## config.mk

```make
export PLATFORM = asap7
export DESIGN_NAME = fir_mac_sequencer_flat
export DESIGN_NICKNAME = d
export VERILOG_FILES = /design/src/rtl/fir_mac_sequencer_if.sv /design/src/rtl/fir_mac_sequencer.sv /design/src/flat_wrapper.sv
export SDC_FILE = /design/constraint.sdc
export NUM_CORES = 2
export LEC_CHECK = 0
export BUFFER_PORTS_ARGS = -buffer_cell BUFx4_ASAP7_75t_R
export CORE_MARGIN = 0.5
export CORE_UTILIZATION = 50
export CORNER = BC
export CTS_CLUSTER_SIZE = 14
export DETAILED_ROUTE_END_ITERATION = 10
export PLACE_DENSITY = 0.7
export SYNTH_ARGS = -nofsm -noshare
export SYNTH_HDL_FRONTEND = slang
export SYNTH_SLANG_ARGS = --single-unit
```

## constraint.sdc

```tcl
# times in ps, capacitances in fF
create_clock -name clk -period 645 [get_ports clk]
set_input_delay 96.75 -clock clk [delete_from_list [all_inputs] [get_ports clk]]
set_output_delay 96.75 -clock clk [all_outputs]
set_load 1 [all_outputs]
```

## src/rtl/fir_mac_sequencer_if.sv

```systemverilog
// Sample, coefficient-ROM and result signals of the FIR MAC sequencer.
// master = the sequencer, slave = front end / ROM / downstream side.
interface fir_mac_sequencer_if #(
    parameter int DW = 12,
    parameter int CW = 16,
    parameter int AW = 6
);
    logic                 f_s;
    logic signed [DW-1:0] din;
    logic [AW-1:0]        coef_addr;
    logic signed [CW-1:0] coef_data;
    logic signed [DW-1:0] dout;
    logic                 dout_valid;
    logic                 busy;
    logic                 overrun;

    modport master (
        input  f_s, din, coef_data,
        output coef_addr, dout, dout_valid, busy, overrun
    );

    modport slave (
        output f_s, din, coef_data,
        input  coef_addr, dout, dout_valid, busy, overrun
    );
endinterface

```

## src/rtl/fir_mac_sequencer.sv

```systemverilog
// Time-multiplexed FIR controller: one signed MAC shared across all taps.
// A rising edge of f_s captures a sample into a circular delay line, TAPS
// products are accumulated, then the sum is rounded, saturated and emitted
// with a one-cycle dout_valid strobe.
module fir_mac_sequencer #(
    parameter int TAPS   = 31,
    parameter int DW     = 12,
    parameter int CW     = 16,
    parameter int AW     = 6,
    parameter int ACCW   = 34,
    parameter int OSHIFT = 15
) (
    input  logic clk,
    input  logic rst,
    fir_mac_sequencer_if.master bus
);
    localparam logic [1:0] IDLE  = 2'd0;
    localparam logic [1:0] MAC   = 2'd1;
    localparam logic [1:0] DRAIN = 2'd2;
    localparam logic [1:0] ROUND = 2'd3;

    localparam int PW = CW + DW;
    localparam logic [AW-1:0] TAPS_A = AW'(TAPS);
    localparam logic [AW-1:0] LAST   = AW'(TAPS - 1);
    // Half-LSB rounding term; zero when no shift is applied.
    localparam int RSH = (OSHIFT > 0) ? OSHIFT - 1 : 0;
    localparam logic signed [ACCW-1:0] RND  = (OSHIFT > 0) ? (ACCW'(1) << RSH) : '0;
    localparam logic signed [ACCW-1:0] YMAX = ACCW'((2 ** (DW - 1)) - 1);
    localparam logic signed [ACCW-1:0] YMIN = ~YMAX;

    logic [1:0] state;
    logic fs_meta, fs_sync, fs_prev, strobe;

    // Delay line sized to the address space so any pointer value is a legal
    // index; only entries 0..TAPS-1 are ever addressed.
    logic signed [DW-1:0] dline [2**AW];

    logic [AW-1:0]          wr_ptr, rd_ptr, k, tap_idx;
    logic signed [DW-1:0]   x_reg;
    logic signed [ACCW-1:0] acc, prod_ext, acc_rnd, y_shift;
    logic signed [PW-1:0]   prod;
    logic signed [DW-1:0]   y_sat;

    assign strobe        = fs_sync & ~fs_prev;
    assign bus.coef_addr = k;

    // Bring the slow sample clock into the clk domain and keep the last level
    // for rising-edge detection.
    always_ff @(posedge clk or negedge rst) begin
        if (!rst) begin
            fs_meta <= 1'b0;
            fs_sync <= 1'b0;
            fs_prev <= 1'b0;
        end else begin
            fs_meta <= bus.f_s;
            fs_sync <= fs_meta;
            fs_prev <= fs_sync;
        end
    end

    // Circular read index x[n-k]: wraps below zero back to the top of the line.
    always_comb begin
        tap_idx = rd_ptr - k;
        if (rd_ptr < k) tap_idx = rd_ptr + TAPS_A - k;
    end

    // Product of the coefficient returned this cycle and the sample
    // registered alongside its address last cycle, sign-extended to ACCW.
    always_comb begin
        prod     = PW'(bus.coef_data) * PW'(x_reg);
        prod_ext = {{(ACCW - PW){prod[PW-1]}}, prod};
    end

    // Round-half-up, arithmetic shift, then clamp to the output range.
    always_comb begin
        acc_rnd = acc + RND;
        y_shift = acc_rnd >>> OSHIFT;
        y_sat   = y_shift[DW-1:0];
        if (y_shift > YMAX)      y_sat = YMAX[DW-1:0];
        else if (y_shift < YMIN) y_sat = YMIN[DW-1:0];
    end

    // Sample capture into the delay line; only accepted in IDLE.
    always_ff @(posedge clk or negedge rst) begin
        if (!rst) begin
            for (int i = 0; i < 2**AW; i++) dline[i] <= '0;
        end else if (state == IDLE && strobe) begin
            dline[wr_ptr] <= bus.din;
        end
    end

    // Sequencer: capture, TAPS MAC cycles, drain of the last product, round.
    always_ff @(posedge clk or negedge rst) begin
        if (!rst) begin
            state          <= IDLE;
            wr_ptr         <= '0;
            rd_ptr         <= '0;
            k              <= '0;
            x_reg          <= '0;
            acc            <= '0;
            bus.dout       <= '0;
            bus.dout_valid <= 1'b0;
            bus.busy       <= 1'b0;
            bus.overrun    <= 1'b0;
        end else begin
            bus.dout_valid <= 1'b0;
            // busy covers the dout_valid cycle, then drops unless a new
            // capture re-arms it below.
            if (bus.dout_valid) bus.busy <= 1'b0;
            // Edges arriving mid-computation are dropped and flagged.
            if (strobe && state != IDLE) bus.overrun <= 1'b1;
            case (state)
                IDLE: begin
                    if (strobe) begin
                        rd_ptr   <= wr_ptr;
                        wr_ptr   <= (wr_ptr == LAST) ? '0 : wr_ptr + 1'b1;
                        k        <= '0;
                        acc      <= '0;
                        bus.busy <= 1'b1;
                        state    <= MAC;
                    end
                end
                MAC: begin
                    x_reg <= dline[tap_idx];
                    // ROM data lags the address by one cycle, so nothing
                    // valid is available to add on the first tap.
                    if (k != '0) acc <= acc + prod_ext;
                    if (k == LAST) begin
                        k     <= '0;
                        state <= DRAIN;
                    end else begin
                        k <= k + 1'b1;
                    end
                end
                DRAIN: begin
                    acc   <= acc + prod_ext;
                    state <= ROUND;
                end
                ROUND: begin
                    bus.dout       <= y_sat;
                    bus.dout_valid <= 1'b1;
                    state          <= IDLE;
                end
                default: state <= IDLE;
            endcase
        end
    end
endmodule

```

## src/flat_wrapper.sv

```systemverilog
// flat-port wrapper written by rule: the top's interface ports become plain ports
module fir_mac_sequencer_flat 
#(
    parameter int TAPS   = 31,
    parameter int DW     = 12,
    parameter int CW     = 16,
    parameter int AW     = 6,
    parameter int ACCW   = 34,
    parameter int OSHIFT = 15
)
  (clk, rst, bus_f_s, bus_din, bus_coef_data, bus_coef_addr, bus_dout, bus_dout_valid, bus_busy, bus_overrun);
  fir_mac_sequencer_if #(.DW(DW), .CW(CW), .AW(AW)) bus_i ();
  input  logic clk;
  input  logic rst;
  input wire logic [$bits(bus_i.f_s)-1:0] bus_f_s;
  input wire logic [$bits(bus_i.din)-1:0] bus_din;
  input wire logic [$bits(bus_i.coef_data)-1:0] bus_coef_data;
  output wire logic [$bits(bus_i.coef_addr)-1:0] bus_coef_addr;
  output wire logic [$bits(bus_i.dout)-1:0] bus_dout;
  output wire logic [$bits(bus_i.dout_valid)-1:0] bus_dout_valid;
  output wire logic [$bits(bus_i.busy)-1:0] bus_busy;
  output wire logic [$bits(bus_i.overrun)-1:0] bus_overrun;
  assign bus_i.f_s = bus_f_s;
  assign bus_i.din = bus_din;
  assign bus_i.coef_data = bus_coef_data;
  assign bus_coef_addr = bus_i.coef_addr;
  assign bus_dout = bus_i.dout;
  assign bus_dout_valid = bus_i.dout_valid;
  assign bus_busy = bus_i.busy;
  assign bus_overrun = bus_i.overrun;
  fir_mac_sequencer #(.TAPS(TAPS), .DW(DW), .CW(CW), .AW(AW), .ACCW(ACCW), .OSHIFT(OSHIFT)) u_core (.clk(clk), .rst(rst), .bus(bus_i));
endmodule
```

Yosys cells after proc, flatten, opt, wreduce, memory -nomap -nowiden --
Cells that the tools add are included.
Storage, ports and cells: bits in registers 852, input bits 31, output and inout port bits 21
Operators by class: $add $sub $neg 7, multiply operators 1, order comparisons 6, equal/unequal tests 8, multiplexer cells 23, bitwise logic cells 4, reductions and logical operators 12
Operators with widths (number):
- $bwmux 768 | 1
- $pmux 34 s3 | 1
- $bmux 12 s6 | 1
- $demux 12 s6 | 1
- $mux 34 | 2
- $mux 12 | 5
- $add 34x16->34 const B | 1
- $add 34x28->34 | 1
- $mul 16x12->28 | 1
- $mux 6 | 4
- $gt 19x12->1 const B | 1
- $lt 19x12->1 const B | 1
- $ge 7x7->1 const B | 2
- $not 6->7 | 2
- $add 6x1->6 const B | 2
- $eq 6x5->1 const B | 2
- $pmux 6 s2 | 1
- $sub 6x6->6 | 2
- $pmux 2 s4 | 1
- $lt 7x1->1 const B | 1
- $add 6x5->6 const B | 1
- $lt 6x6->1 | 1
- $ne 2x1->1 const B | 3
- $reduce_and 2->1 | 3
- 12 further kinds | 20

Logic depth before layout (Yosys ltp) --
word-level depth 7, mapped depth 25, mapped depth without buffers 23

Least setup slack after synthesis --
OpenSTA, ideal clock, no wires.
path type input to register, start in bus_coef_data[15], end reg u_core.acc[33], arrival time 663.6 ps, required time 630.4 ps, path slack -33.3 ps, stages 19, cells stage by stage BUFx2 -> BUFx2 -> NAND2x1 -> INVx1 -> FAx1 -> FAx1 -> FAx1 -> INVx1 -> FAx1 -> XNOR2x2 -> XOR2x2 -> AND2x2 -> NAND2x1 -> INVx1 -> AND3x1 -> AND3x1 -> OA21x2 -> OA211x2 -> OR3x1
On the way: word-level cells in the longest chain between the ends 4
Ends and longest elaborated chain:
- start: declaration | line flat_wrapper.sv:17 | input wire logic [$bits(bus_i.coef_data)-1:0] bus_coef_data;
- $mul 16x12->28 * | line fir_mac_sequencer.sv:70 | prod = PW'(bus.coef_data) * PW'(x_reg);
- $add 34x28->34 * | line fir_mac_sequencer.sv:127, fir_mac_sequencer.sv:136
- $mux 34 | line fir_mac_sequencer.sv:127 | if (k != '0) acc <= acc + prod_ext;
- $pmux 34 s3 * | line fir_mac_sequencer.sv:112 | case (state)
- end signal: assignment | line fir_mac_sequencer.sv:127
- end signal: assignment | line fir_mac_sequencer.sv:136 | acc <= acc + prod_ext;
- end: declaration | line fir_mac_sequencer.sv:40 | logic signed [ACCW-1:0] acc, prod_ext, acc_rnd, y_shift;
Mark *: on every way between the ends. The rest lies on a longest branch, timed or not. The select of a mux whose other input is x is not followed. A chain may end at the register's enable or synchronous reset.

Final worst setup path --
start reg u_core.x_reg[3], end reg u_core.acc[28]
On the way: word-level cells in the longest chain between the ends 4
Ends and longest elaborated chain:
- start: declaration | line fir_mac_sequencer.sv:39 | logic signed [DW-1:0] x_reg;
- start signal: assignment | line fir_mac_sequencer.sv:124 | x_reg <= dline[tap_idx];
- $mul 16x12->28 * | line fir_mac_sequencer.sv:70
- $add 34x28->34 * | line fir_mac_sequencer.sv:127, fir_mac_sequencer.sv:136
- $mux 34 | line fir_mac_sequencer.sv:127
- $pmux 34 s3 * | line fir_mac_sequencer.sv:112
Marks and branches as above.

==> flow_summary.json <==
{
  "core_area_um2": 1550,
  "grt_use_m3_pct": 26.2,
  "cp_data_arrival_time_ps": 685,
  "hold_class": "input port to asynchronous set/reset pin",
  "syn_to_final_growth_pct": 6.92,
  "critical-path-top-cell-by-count": "FAx1",
  "finalSetupViolations": 0,
  "hold_violations": 0,
  "hpwl_um": 11200,
  "slowest_delay_ps": 60,
  "synth.avg_cell_area_um2": 0.140,
  "worstPathRequired_ps": 707,
  "clock_skew_ps": 10.6,
  "postSynth.asyncResetShare_pct": 100,
  "nets": 6421,
  "firstDrtPassIters": 4,
  "nFillCells": 7885,
  "clk_path_buf_depth": 3,
  "maxCapViolCount": 0,
  "critPathTopFamily": "adder cells",
  "crit_chain": "INVx1 -> BUFx3 -> AND2x2 -> FAx1 -> FAx1 -> FAx1 -> INVx1 -> FAx1 -> INVx1 -> FAx1 -> BUFx3 -> XNOR2x2 -> XOR2x2 -> AND2x2 -> AND3x1 -> AOI22x1 -> OA211x2 -> OR3x1 -> NAND3x1 -> AO32x1",
  "use_m4_pct": 2.03,
  "io_pins": 52,
  "drive_above_1_share_pct": 20.0,
  "r2r_slack_ps": 22,
  "netlist-cell-type-count": 45,
  "start_util_pct": 50.2,
  "rsz0062_at_grt": "no",
  "ff2ff_path_depth": 20,
  "use_m2_pct": 31.7,
  "route.detailed.drc": 0,
  "rows": 146,
  "grt_remaining_overflow": 0,
  "drv_slew": 22,
  "slew_headroom_pct": -4.24,
  "critPathCaptureType": "register",
  "grt.total_usage_pct": 12.6,
  "r2r_start": "u_core.x_reg[3]$_DFFE_PN0P_",
  "largest_reg_flops": 768,
  "first_global_vias": 46300,
  "viasPerCell": 7.97,
  "reg.largest.list": "u_core.dline x768, u_core.acc x34",
  "clk_pin_slew_ps": 11,
  "diodes": 0,
  "syn_area_um2": 779,
  "final_cell_mix": "AO21x1 (888), DFFASRHQNx1 (852), TIEHIx1 (852)",
  "reg2reg_to": "u_core.acc[28]$_DFFE_PN0P_",
  "yosys_warnings": 1,
  "seq_area_um2": 323,
  "critical_path_class": "register to register",
  "max_freq_mhz": 1610,
  "ys_ff_latch": 852,
  "stdcell_count": 6564,
  "synth_cells": 5574,
  "layout_commonest_cell": "AO21x1",
  "dr_wl_m3_um": 8830,
  "multi_input_area_um2": 401,
  "cts_tree": "built",
  "clock_sinks": 852,
  "violations": "slew limit",
  "vias": 52300,
  "crit_fanout": 8,
  "cp_slowest_cell": "DFFASRHQNx1",
  "top_usage_layer": "M2",
  "ant_nets": 0,
  "die_w_um": 40.5,
  "top_register": "u_core.dline",
  "worst-path-buf-inv": 5,
  "drtIter0Drc": 1295,
  "m2_length_um": 6320,
  "cts_resized": 0,
  "yosysSeqAreaShare_pct": 41.4,
  "wl_m4_um": 1950,
  "wire_per_inst_um": 2.65,
  "place_inst": 6484,
  "synth_ff_type": "DFFASRHQNx1",
  "cts_buffers": 70,
  "drt-total-wl_um": 17400,
  "finalCriticalPeriod_ps": 623,
  "period_share_pct": 96.6,
  "fin_hold_ws_ps": 20.3,
  "die_h_um": 40.5,
  "clock_latency_ps": 83,
  "root_buffer": "BUFx8",
  "critPathLaunchType": "register",
  "grt_pass1_wl_um": 26600,
  "htree_levels": 3,
  "die-area_um2": 1640,
  "place.gp.congestion": 0.585,
  "status": "finished, violations left",
  "port_buffers": 51,
  "grt_start_max_net_pins": 114,
  "tightest_slew_ps": 334
}
## how the worst max path moves through the flow
stage                                  to                        start  slack, ps  cells past startpoint
3_5_place_dp   u_core.acc[33]$_DFFE_PN0P_            bus_coef_data[15]        -38                     18
3_3_place_gp   u_core.acc[33]$_DFFE_PN0P_            bus_coef_data[15]        -35                     18
5_1_grt        u_core.acc[26]$_DFFE_PN0P_  u_core.x_reg[3]$_DFFE_PN0P_          1                     20
6_report       u_core.acc[28]$_DFFE_PN0P_  u_core.x_reg[3]$_DFFE_PN0P_         22                     20
2_1_floorplan  u_core.acc[33]$_DFFE_PN0P_            bus_coef_data[15]          2                     19
4_1_cts        u_core.acc[26]$_DFFE_PN0P_  u_core.x_reg[3]$_DFFE_PN0P_         25                     19
## synth_stat cells (107+ instances only)
cell           n  share of area [%]
INVx1        465                2.6
NAND2x1      232                2.6
FAx1         198                5.2
NOR2x1       833                9.4
BUFx2        448                4.2
AO21x1       888                 10
OR3x1        185                2.1
DFFASRHQNx1  852                 41
AND2x2       410                4.6
XNOR2x2      107                2.2
AOI211x1     197                4.4
OA211x2      212                3.2
## final cells by class
cell class	instances	area share, %
inverter	468	2.47
tie	852	4.47
timing repair buffer	160	2.06
tap	366	1.28
clock buffer	75	2.71
sequential	852	38.8
multi-input combinational	3788	48.2
clock inverter	3	0.0805
## per-stage QoR
step	setup WS, ps	util (%)	TNS [ps]	instance area (µm²)
final	22.2	53.6	0	833
after global routing	1.46	53.6	0	833
after floorplan	1.92	-	0	817
after detailed placement	-38.0	52.1	-255	810
after CTS	24.5	53.6	0	833
after global placement	-34.9	52.1	-223	810
## what timing repair did
action,4_1_cts,5_1_grt
setup buffers,1,1
pin swaps,1,1
cloned,0,0
hold buffers,0,0
endpoints found under the setup margin,8,2
hold endpoints to repair,0,0
## metal layers
| layer | share of wire, % | up-vias |
|---|---|---|
| M7 | 0 | - |
| M6 | 0.0057 | 0 |
| M5 | 1.8 | 2 |
| M4 | 11 | 223 |
| M3 | 51 | 3512 |
| M2 | 36 | 30300 |
| M1 | - | 18300 |
## logic make-up after synthesis
family	share of synthesized area, %
xor gates and xnor gates	3.26
DFF	41.4
adders and majority gates	5.56
AOI/OAI and AO/OA	21.5
other	0.00561
and+or+nand+nor	21.2
buffers and inverters	7.07
Power is not shown: default switching activity piles up to over one toggle a cycle in this logic, so the estimate is an artifact.
